[src/rtl/fwd_pkg.sv]
// Shared forwarding-select codes and tag field defaults for the EX operand forwarding unit.
// Latency/backpressure: n/a (constants only).
package fwd_pkg;

  typedef logic [1:0] fwd_sel_t;

  localparam fwd_sel_t FWD_NONE = 2'b00;
  localparam fwd_sel_t FWD_MEM  = 2'b01;
  localparam fwd_sel_t FWD_WB   = 2'b10;
  localparam fwd_sel_t FWD_ZERO = 2'b11;

  localparam int RA_W_DEF = 5;

endpackage

[src/rtl/fwd_operand_sel.sv]
// One EX operand: priority force-zero > MEM > WB > RF/alt, x0 never forwarded.
// Latency: combinational. Backpressure: none.
module fwd_operand_sel
  import fwd_pkg::*;
#(
  parameter int XLEN = 32,
  parameter int RA_W = RA_W_DEF
) (
  input  logic            force_zero,
  input  logic            alt_sel,
  input  logic [RA_W-1:0] rs,
  input  logic            mem_wr,
  input  logic [RA_W-1:0] mem_rd,
  input  logic            wb_wr,
  input  logic [RA_W-1:0] wb_rd,
  input  logic [XLEN-1:0] rf_data,
  input  logic [XLEN-1:0] alt_data,
  input  logic [XLEN-1:0] mem_data,
  input  logic [XLEN-1:0] wb_data,
  output fwd_sel_t        sel,
  output logic [XLEN-1:0] data
);

  logic mem_hit;
  logic wb_hit;

  assign mem_hit = mem_wr && (mem_rd != '0) && (mem_rd == rs);
  assign wb_hit  = wb_wr && (wb_rd != '0) && (wb_rd == rs);

  always_comb begin
    sel  = FWD_NONE;
    data = alt_sel ? alt_data : rf_data;
    if (force_zero) begin
      sel  = FWD_ZERO;
      data = '0;
    end else if (mem_hit) begin
      sel  = FWD_MEM;
      data = mem_data;
    end else if (wb_hit) begin
      sel  = FWD_WB;
      data = wb_data;
    end
  end

endmodule

[src/rtl/operand_forward_unit.sv]
// EX-stage operand forwarding with EX/MEM/WB tag tracking and load-use stall detection.
// Latency: operands combinational; tags advance one slot per clk. Backpressure: none downstream; stall holds IF/ID.
module operand_forward_unit
  import fwd_pkg::*;
#(
  parameter int XLEN    = 32,
  parameter int NUM_SRC = 2,
  parameter int RA_W    = RA_W_DEF,
  parameter int CNT_W   = 32
) (
  input  logic                    clk,
  input  logic                    rst,
  input  logic                    id_valid,
  input  logic [NUM_SRC*RA_W-1:0] id_rs,
  input  logic [RA_W-1:0]         id_rd,
  input  logic                    id_reg_write,
  input  logic                    id_mem_read,
  input  logic [NUM_SRC-1:0]      id_force_zero,
  input  logic [NUM_SRC-1:0]      id_alt_sel,
  input  logic                    flush,
  input  logic [NUM_SRC*XLEN-1:0] ex_rf_data,
  input  logic [NUM_SRC*XLEN-1:0] ex_alt_data,
  input  logic [XLEN-1:0]         mem_alu_result,
  input  logic [XLEN-1:0]         wb_data,
  output logic [NUM_SRC*XLEN-1:0] ex_op_data,
  output logic [NUM_SRC*2-1:0]    ex_fwd_sel,
  output logic                    stall,
  output logic [CNT_W-1:0]        stall_count
);

  typedef struct packed {
    logic            valid;
    logic [RA_W-1:0] rd;
    logic            reg_write;
    logic            mem_read;
  } dst_t;

  typedef struct packed {
    dst_t                    dst;
    logic [NUM_SRC*RA_W-1:0] rs;
    logic [NUM_SRC-1:0]      force_zero;
    logic [NUM_SRC-1:0]      alt_sel;
  } ex_tag_t;

  ex_tag_t            ex_q;
  ex_tag_t            id_tag;
  dst_t               mem_q;
  dst_t               wb_q;
  logic [NUM_SRC-1:0] rs_hit;
  logic [NUM_SRC-1:0] load_fwd;

  always_comb begin
    id_tag               = '0;
    id_tag.dst.valid     = 1'b1;
    id_tag.dst.rd        = id_rd;
    id_tag.dst.reg_write = id_reg_write;
    id_tag.dst.mem_read  = id_mem_read;
    id_tag.rs            = id_rs;
    id_tag.force_zero    = id_force_zero;
    id_tag.alt_sel       = id_alt_sel;
  end

  // Force-zero operands never read the register, so they cannot create a load-use hazard.
  always_comb begin
    rs_hit   = '0;
    load_fwd = '0;
    for (int i = 0; i < NUM_SRC; i++) begin
      rs_hit[i]   = (id_rs[i*RA_W +: RA_W] == ex_q.dst.rd) && !id_force_zero[i];
      load_fwd[i] = ex_q.dst.valid && mem_q.valid && mem_q.mem_read && (mem_q.rd != '0) &&
                    (mem_q.rd == ex_q.rs[i*RA_W +: RA_W]) && !ex_q.force_zero[i];
    end
  end

  assign stall = id_valid && ex_q.dst.valid && ex_q.dst.mem_read &&
                 (ex_q.dst.rd != '0) && (|rs_hit);

  always_ff @(posedge clk) begin
    if (rst) begin
      ex_q        <= '0;
      mem_q       <= '0;
      wb_q        <= '0;
      stall_count <= '0;
    end else begin
      ex_q  <= (stall || flush || !id_valid) ? ex_tag_t'('0) : id_tag;
      mem_q <= ex_q.dst;
      wb_q  <= mem_q;
      if (stall && (stall_count != '1)) begin
        stall_count <= stall_count + 1'b1;
      end
    end
  end

  for (genvar i = 0; i < NUM_SRC; i++) begin : g_op
    fwd_operand_sel #(
      .XLEN (XLEN),
      .RA_W (RA_W)
    ) u_sel (
      .force_zero (ex_q.force_zero[i]),
      .alt_sel    (ex_q.alt_sel[i]),
      .rs         (ex_q.rs[i*RA_W +: RA_W]),
      .mem_wr     (mem_q.valid && mem_q.reg_write),
      .mem_rd     (mem_q.rd),
      .wb_wr      (wb_q.valid && wb_q.reg_write),
      .wb_rd      (wb_q.rd),
      .rf_data    (ex_rf_data[i*XLEN +: XLEN]),
      .alt_data   (ex_alt_data[i*XLEN +: XLEN]),
      .mem_data   (mem_alu_result),
      .wb_data    (wb_data),
      .sel        (ex_fwd_sel[i*2 +: 2]),
      .data       (ex_op_data[i*XLEN +: XLEN])
    );
  end

  a_no_load_fwd: assert property (@(posedge clk) disable iff (rst) load_fwd == '0);

endmodule

[config.mk]
export PLATFORM = ihp-sg13g2
export DESIGN_NAME = operand_forward_unit
export DESIGN_NICKNAME = d
export VERILOG_FILES = /design/src/rtl/fwd_pkg.sv /design/src/rtl/fwd_operand_sel.sv /design/src/rtl/operand_forward_unit.sv
export SDC_FILE = /design/constraint.sdc
export NUM_CORES = 1
export LEC_CHECK = 0
export BUFFER_PORTS_ARGS = -buffer_cell sg13g2_buf_1
export CAP_MARGIN = 20
export CORE_ASPECT_RATIO = 1.4
export CORE_UTILIZATION = 35
export CTS_CLUSTER_DIAMETER = 120
export DETAILED_ROUTE_END_ITERATION = 12
export HOLD_SLACK_MARGIN = 0.06
export SETUP_SLACK_MARGIN = 0.5
export SYNTH_ARGS = -nofsm -noshare
export SYNTH_HDL_FRONTEND = slang
export SYNTH_SLANG_ARGS = --single-unit
[constraint.sdc]
create_clock -name clk -period 2.1 [get_ports clk]
set_input_delay 0.42 -clock clk [delete_from_list [all_inputs] [get_ports clk]]
set_output_delay 0.42 -clock clk [all_outputs]
set_load 0.02 [all_outputs]
==> results of run 1 <==
## logic make-up after synthesis
logic type	Yosys count
xor+xnor	44
compound gates	86
simple gates	159
flops	68
other cells	1
buf+inv	127
mux	135
## cells in the mapped netlist, drive strengths merged
library cell    n  area, sq um
a21oi          11         99.8
a22oi          65          705
and2           21          191
and3            1         12.7
and4            3         45.4
buf            47          439
dfrbpq         68         3330
dlygate4sd2     1         14.5
inv            79          430
mux2          135         2450
nand2          14          105
nand2b          6         59.9
nand3           7         63.5
nand4          11          120
nor2           30          218
nor2b          22          200
nor3           10          105
nor4           17          218
o21ai          10         90.7
or2             3         30.8
or3             7         92.5
or4             7          102
tiehi           1         7.26
xnor2          22          319
xor2           22          319
## routing by layer
layer | track usage | vias to the layer above | share of wire
Metal2 | 0.226 | 2969 | 0.45
Metal4 | 0.00359 | 10 | 0.070
Metal3 | 0.170 | 367 | 0.48
Metal1 | - | 3125 | -
Metal5 | 0 | - | 0.00093
## worst paths after layout
path	startpoint	end	slack, ns	depth (start not counted)
max reg2reg	stall_count[8]	stall_count[23]	0.54	8
min reg2reg	ex_q[15]	mem_q[1]	0.26	1
max	mem_q[5]	ex_op_data[53]	-0.003	10
min	ex_q[15]	mem_q[1]	0.26	1
## through the flow
stage / cells / setup TNS [ns] / instance area (sq um) / setup WS (ns) / hold WS [ns]
after floorplan: 687 / 0 / 10300 / 0.486 / 0.246
after global placement: 1031 / 0 / 12700 / 0.194 / 0.248
after detailed placement: 1031 / 0 / 12700 / 0.194 / 0.250
after CTS: 1097 / 0 / 15000 / 0.0988 / 0.244
after global routing: 1116 / -1.23 / 16000 / -0.0881 / 0.232
final: 1116 / -0.00309 / 16000 / -0.00309 / 0.257
## flip-flops by register name, summed over array words and instances (netlist names)
register     count
ex_q            22
mem_q            7
stall_count     32
wb_q             7
## critical path, delay by kind of cell (launching register included)
family | cells | cell delay, ns
compound gates | 2 | 0.18
buf+inv | 5 | 0.50
flops | 1 | 0.20
simple gates | 3 | 0.51
## report_power, final
part | total [mW] | switching (mW) | internal [mW]
registers | 1.78 | 0.00939 | 1.77
clock network | 1.62 | 0.466 | 1.16
logic | 0.650 | 0.301 | 0.349
## final cells by class
class	instances	area share
Multi-Input combinational cell	424	0.354
Inverter	79	0.0282
Clock inverter	12	0.00407
Timing Repair Buffer	448	0.326
Tie cell	68	0.0308
Clock buffer	17	0.0467
Sequential cell	68	0.210
## repair_timing
action,CTS,global route
setup buffers,37,19
pin swaps,28,43
gates resized for setup,193,92
setup endpoints to repair,104,102
==> metrics, run 1 <==
Max H-tree Level=4; CTS tree=done; Synth cell types=35; Required @ worst endpoint=1.68 ns; RSZ-0062 raised after global routing=true; share of post-route cells with drive strength above 1=0.191; Lkg Pwr=851 nW; Die Ht=233 um; first-pass GRT wire length=45000 um; Gate Count Post-Synth=620; Initial Util=0.360; synthesis-to-finish area growth=64.3%; die area=41000 sq um; Vias=6471; GP Congestion=0.578; num rows=51; floorplan core area=27100 sq um; Tapcells=0; fmax=around 0.48 GHz; GRT overflow=0; worst hold path type=flop to flop; Routed Antenna Nets=0; mux share of post-synthesis cell area=0.251; max-slew violation count=0; largest net degree at the start of global routing=17; commonest non-fill, non-tap cell in the layout=buf_1; Routed wire per std cell=31.9 um; PortBufs=317; Avg Synthesized Cell Area=15.8 sq um; Worst Setup Slack, final=-0.00309 ns; CP cell instances=nor4_2 -> a21oi_2 -> nand4_1 -> buf_2 -> nor2b_2 -> buf_1 -> buf_2 -> a22oi_1 -> inv_1 -> buf_8; pwr/cell area=around 250 nW/um^2; YS warnings=1; number of buffers on the longest clock path=2; Final period util=1.00; Hold Vio Cnt, Final=0; routed wl Metal3=roughly 17000 um; DR DRC count=0; Metal2 wire length=16200 um; failing checks=fanout limit, setup timing; Startpoint Class=flop; Initial DRC Count=roughly 600; DP Wirelength=25600 um; multi-input logic area=5690 sq um; Power, Total=4.06 mW; Setup CP Type=flop to output port; ant diodes=0; Seq cells post-synth=68; Worst Setup End Kind=output port; Routed WL=35600 um; register area=3370 sq um; Metal4 WL=2500 um; I/O pin cnt=318; Hold-fix buffers, CTS=0; max-fanout violation count=1; Vias per Instance=5.80; gr usage total=0.0987; Cell Area, Synth=between 9000 and 10000 sq um; Final Critical Period=2.10 ns; Worst-Margin Slew=about 0.29 ns; post-synthesis compound-gate area fraction=0.0917; final core utilization=0.592; Peak VDD IR=0.00363 V; post-synthesis sequential area ratio=0.341; CTS Buf Count=17; Crit path largest cell delay=0.26 ns; Most Frequent Cell on Critical Path=buf_2; clock slew at reported path FFs=0.03 ns; initial antenna violation count=0; WP data arrival=1.68 ns; simple-gate share of the synthesized area=0.160; die width=176 um; clock latency at the later pin of the worst-skew pair=0.30 ns; CTS root buffer=buf_8; DRT Pass-1 Iters=5; # setup viols final=1; fillers=between 1000 and 1500; most frequent cells in the layout=309 x buf_1, 135 x mux2_1, 85 x inv_1, 80 x buf_8, 68 x tiehi; Slew HR=0.883; outcome=complete, but fails checks; nets=1323; CTS Sinks=68; post-synthesis xor/xnor area fraction=0.0654; number of global-route vias before repair=6047; clk_skew=0.00904 ns; CP max stage cell=nor2b_2; crit path max fanout=6; largest family of logic cells by synthesized area=multiplexers; Max Cap Viol=0
No activity file was read; power rests on OpenSTA's default activity.
==> inputs of run 2 (changes only) <==
--- a/config.mk
+++ b/config.mk
@@ -12,6 +12,7 @@
 export CTS_CLUSTER_DIAMETER = 120
 export DETAILED_ROUTE_END_ITERATION = 12
 export HOLD_SLACK_MARGIN = 0.06
+export REMOVE_ABC_BUFFERS = 1
 export SETUP_SLACK_MARGIN = 0.5
 export SYNTH_ARGS = -nofsm -noshare
 export SYNTH_HDL_FRONTEND = slang
==> metrics, run 2 (synthesized netlist as in run 1, its figures left out) <==
RSZ-0062 raised after global routing=true; Lkg Pwr=837 nW (-1.6%); Top Registers=stall_count x32, ex_q x22; register with the most flip-flops=stall_count; first-pass GRT wire length=47900 um (+6.5%); origin of the critical flop-to-flop path=ex_q[20]; commonest non-fill, non-tap cell in the layout=buf_1; DRT Pass-1 Iters=5 (unchanged); Crit path largest cell delay=0.20 ns (-0.06 ns); die area=41000 sq um (unchanged); # setup viols final=3 (+2); Max H-tree Level=4 (unchanged); num rows=51 (unchanged); WP data arrival=1.71 ns (+0.03 ns); gr usage total=0.107 (+0.00837); clk_skew=0.00784 ns (-0.00120 ns); Tapcells=0 (unchanged); Die Ht=233 um (unchanged); Peak VDD IR=0.00442 V (+22%); Initial DRC Count=642 (+8.4%); max-fanout violation count=1 (unchanged); fillers=1304 (-3.3%); max-slew violation count=0 (unchanged); Hold Vio Cnt, Final=0 (unchanged); Reg2Reg Setup Slack=0.52 ns (-0.02 ns); Setup CP Type=flop to output port; Vias=6602 (+2.0%); CTS root buffer=buf_8; initial antenna violation count=0 (unchanged); Routed WL=37400 um (+5.0%); ant diodes=0 (unchanged); Reg2Reg Depth=10 (+2); Max Cap Viol=0 (unchanged); worst hold path type=flop to flop; clock slew at reported path FFs=0.03 ns (about the same); DP Wirelength=26800 um (+4.7%); Final Critical Period=2.13 ns (+0.0267 ns); clock latency at the later pin of the worst-skew pair=0.29 ns (about the same); Slew HR=0.891 (+0.00748); number of global-route vias before repair=6013 (-0.56%); Initial Util=0.360 (unchanged); CP max stage cell=dfrbpq_2; worst r2r dst=stall_count[20]; CTS Sinks=68 (unchanged); failing checks=fanout limit, setup timing; Hold-fix buffers, CTS=0 (unchanged); Power, Total=4.09 mW (+0.90%); CTS Buf Count=17 (unchanged); GRT overflow=0 (unchanged); outcome=complete, but fails checks; Metal4 WL=3330 um (+33%); CP cell instances=xor2_1 -> nor3_1 -> nand4_1 -> buf_2 -> buf_1 -> buf_1 -> nor2_2 -> buf_8 -> buf_16 -> buf_16 -> a22oi_1 -> inv_1 -> buf_8; WP depth=13 (+3); Buf+Inv Stages, Crit Path=8 (+3); GP Congestion=0.578 (about the same); die width=176 um (unchanged); number of buffers on the longest clock path=2 (unchanged); synthesis-to-finish area growth=69.3%; Setup TNS=-0.0703 ns (-0.0672 ns); max reg flops=32 (unchanged); most frequent cells in the layout=308 x buf_1, 135 x mux2_1, 98 x buf_8, 78 x inv_1, 68 x tiehi; Routed Antenna Nets=0 (unchanged); pwr/cell area=247 nW/um^2 (-2.1%); CTS tree=done; Startpoint Class=flop; PortBufs=317 (unchanged); largest net degree at the start of global routing=17 (unchanged); Final period util=1.01 (+0.0127); floorplan core area=27100 sq um (unchanged); routed wl Metal3=16500 um (-2.4%); crit path max fanout=7 (+1); share of post-route cells with drive strength above 1=0.214 (+0.0232); Metal2 wire length=17400 um (+7.9%); fmax=0.470 GHz (-1.3%); Worst Setup EP=ex_op_data[17]; I/O pin cnt=318 (unchanged); DR DRC count=0 (unchanged); Worst Setup End Kind=output port; nets=1328 (+0.38%); Vias per Instance=5.89 (+1.6%); Worst Setup Slack, final=-0.0298 ns (-0.0267 ns); crit path from=mem_q[5]; Worst path top cell family by delay=buffers and inverters; Routed wire per std cell=33.4 um (+4.5%); Required @ worst endpoint=1.68 ns (about the same); Worst-Margin Slew=0.274 ns (-0.0188 ns)
==> run 2: cell types whose count changed in the layout (fill, tap and decap cells not counted), moves of 3 or more <==
cell	before	now
buf_8	80	98
buf_2	32	21
inv_1	85	78
buf_4	14	10
a21oi_2	2	6
buf_16	30	33
nor4_1	8	4
nor4_2	9	13
a21oi_1	9	5
inv_2	5	11
dfrbpq_1	48	44
dfrbpq_2	20	24
==> run 2: worst min path at each step <==
stage,start,endpoint,slack (ns),cells after the start
2_1_floorplan,ex_q[15],mem_q[1],0.24,1
3_3_place_gp,ex_q[15],mem_q[1],0.26,1
3_5_place_dp,ex_q[15],mem_q[1],0.26,1
4_1_cts,id_reg_write,ex_q[15],0.25,2
5_1_grt,id_rd[4],ex_q[20],0.24,2
6_report,ex_q[15],mem_q[1],0.27,1
==> run 2: timing repair <==
item | 4_1_cts | 5_1_grt
gates resized for setup | 237 | 110
setup buffers | 30 | 33
endpoints found under the setup margin | 102 | 117
pin swaps | 47 | 43
hold endpoints to repair | 0 | 0
==> run 2: layout make-up <==
type	instances	area, sq um	area share
Multi-Input combinational cell	424	5760	0.348
Timing Repair Buffer	453	5630	0.340
Sequential cell	68	3370	0.204
Clock buffer	17	749	0.0453
Tie cell	68	494	0.0298
Inverter	79	468	0.0283
Clock inverter	12	65.3	0.00395
==> run 2: per-stage QoR <==
step	instances	hold WS [ns]	utilization	setup WS, ns	area, sq um
6_report	1121	0.267	0.610	-0.0298	16500
5_1_grt	1121	0.242	0.610	-0.125	16500
4_1_cts	1088	0.253	0.565	0.128	15300
3_5_place_dp	1029	0.260	0.469	0.158	12700
3_3_place_gp	1029	0.262	0.469	0.180	12700
2_1_floorplan	639	0.243	-	-0.618	9800
==> run 2: power breakdown <==
part	switching, mW	total, mW	internal, mW
Sequential	0.0107	1.79	1.78
Combinational	0.310	0.686	0.376
Clock	0.465	1.62	1.15
==> run 2: routing by layer <==
| metal | global-route usage | vias to the layer above | share of wire |
|---|---|---|---|
| Metal1 | - | 3132 | - |
| Metal2 | 0.263 | 3041 | 0.47 |
| Metal3 | 0.169 | 415 | 0.44 |
| Metal4 | 0.00555 | 14 | 0.089 |
| Metal5 | 0.000433 | - | 0.0027 |
==> inputs of run 3 (changes only) <==
==> constraint.sdc (replaced) <==
create_clock -name clk -period 2.1 [get_ports clk]
set_input_delay 0.21 -clock clk [delete_from_list [all_inputs] [get_ports clk]]
set_output_delay 0.21 -clock clk [all_outputs]
set_load 0.02 [all_outputs]
==> metrics, run 3 (synthesized netlist as in run 1, its figures left out) <==
synthesis-to-finish area growth=64.5%; CP max stage cell=dfrbpq_1; Most Frequent Cell on Critical Path=buf_8; Metal2 wire length=16500 um (-5.6%); worst hold slack=0.0856 ns (-0.182 ns); floorplan core area=27100 sq um (unchanged); I/O pin cnt=318 (unchanged); CTS Sinks=68 (unchanged); number of global-route vias before repair=5960 (-0.88%); crit path max fanout=8 (+1); Power, Total=4.04 mW (-1.3%); WP depth=11 (-2); CP cell instances=xor2_1 -> nor3_2 -> nand4_1 -> buf_2 -> buf_2 -> buf_8 -> buf_8 -> mux2_1 -> a22oi_1 -> inv_1 -> buf_8; Worst Setup End Kind=output port; largest net degree at the start of global routing=17 (unchanged); Reg2Reg Depth=8 (-2); ant diodes=0 (unchanged); first-pass GRT wire length=47500 um (-0.92%); placed cell areas=12600 sq um (-0.86%); share of post-route cells with drive strength above 1=0.193 (-0.0213); Setup CP Type=flop to output port; Max Cap Viol=0 (unchanged); gr usage total=0.105 (-0.00185); Tapcells=0 (unchanged); max reg flops=32 (unchanged); max-fanout violation count=1 (unchanged); die area=41000 sq um (unchanged); max-slew violation count=0 (unchanged); GP Congestion=0.579 (+0.14%); Die Ht=233 um (unchanged); Required @ worst endpoint=1.89 ns (+0.21 ns); Peak VDD IR=0.00469 V (+6.1%); CTS root buffer=buf_8; initial antenna violation count=0 (unchanged); Vias per Instance=5.69 (-3.3%); register with the most flip-flops=stall_count; fmax=0.535 GHz (+14%); routed wl Metal3=16000 um (-3.2%); Routed wire per std cell=30.8 um (-7.7%); pwr/cell area=251 nW/um^2 (+1.6%); CTS Buf Count=17 (unchanged); worst hold path type=input pin to flop; failing checks=fanout limit; die width=176 um (unchanged); DP Wirelength=26800 um (-0.21%); GRT overflow=0 (unchanged); most frequent cells in the layout=310 x buf_1, 135 x mux2_1, 80 x inv_1, 80 x buf_8, 68 x tiehi; Crit path largest cell delay=0.19 ns (about the same); Vias=6438 (-2.5%); Slew HR=0.871 (-0.0201); CTS tree=done; final core utilization=0.593 (-0.0175); Final period util=0.889 (-0.125); Lkg Pwr=838 nW (about the same); Routed WL=34800 um (-6.8%); number of buffers on the longest clock path=2 (unchanged); Startpoint Class=flop; Hold Vio Cnt, Final=0 (unchanged); Max H-tree Level=4 (unchanged); Setup TNS=0 ns (+0.0703 ns); outcome=complete, but fails checks; Top Registers=stall_count x32, ex_q x22; nets=1338 (+0.75%); clock slew at reported path FFs=0.03 ns (about the same); Worst path top cell family by delay=buffers and inverters; Final Critical Period=1.87 ns (-0.262 ns); clock latency at the later pin of the worst-skew pair=0.30 ns (about the same); clk_skew=0.00801 ns (+0.000169 ns); max layer used=Metal5; Buf+Inv Stages, Crit Path=6 (-2); Routed Antenna Nets=0 (unchanged); Metal4 WL=2290 um (-31%); WP data arrival=1.66 ns (-0.05 ns); Initial Util=0.360 (unchanged); DR DRC count=0 (unchanged); Reg2Reg Setup Slack=0.55 ns (+0.03 ns); fin area=16100 sq um (-2.9%); Worst-Margin Slew=0.324 ns (+0.0504 ns); RSZ-0062 raised after global routing=true; # setup viols final=0 (-3); num rows=51 (unchanged); Initial DRC Count=565 (-12%); DRT Pass-1 Iters=5 (unchanged); PortBufs=317 (unchanged); hold depth=2 (+1); commonest non-fill, non-tap cell in the layout=buf_1
run 3: path summary, 6_finish.rpt:
kind,startpoint,endpoint
setup / recovery,ex_q[10],ex_op_data[55]
hold / removal,id_rs[1],ex_q[5]
setup reg to reg,stall_count[2],stall_count[23]
hold reg to reg,ex_q[15],mem_q[1]
run 3: layout make-up:
type,instances,area [sq um]
tie cells,68,494
fillers,1389,11000
repair buffers,463,5250
clock buffers,17,749
flip-flops and latches,68,3360
inverters,79,454
clock inverters,12,65.3
multi-input cells,424,5690
run 3: where the power goes:
part           internal (mW)  total, mW  switching, mW
Combinational          0.338      0.631          0.293
Sequential              1.77       1.78         0.0100
Clock                   1.16       1.62          0.467
run 3: through the flow:
stage | instances | setup WS (ns)
finish | 1131 | 0.232
global route | 1131 | 0.137
CTS | 1100 | 0.269
detailed placement | 1021 | 0.232
global placement | 1019 | 0.299
floorplan | 639 | -0.408
run 3: metal layers:
| layer | track usage | vias to the layer above |
|---|---|---|
| Metal3 | 0.169 | 334 |
| Metal5 | 0.000173 | - |
| Metal1 | - | 3147 |
| Metal2 | 0.256 | 2945 |
| Metal4 | 0.00533 | 12 |
run 3: repair_timing:
action	CTS	global route
endpoints found under the hold margin	11	1
pin swaps	28	59
setup endpoints to repair	105	101
hold buffers	11	1
gates resized for setup	217	79
gates cloned	0	0
setup buffers	39	30
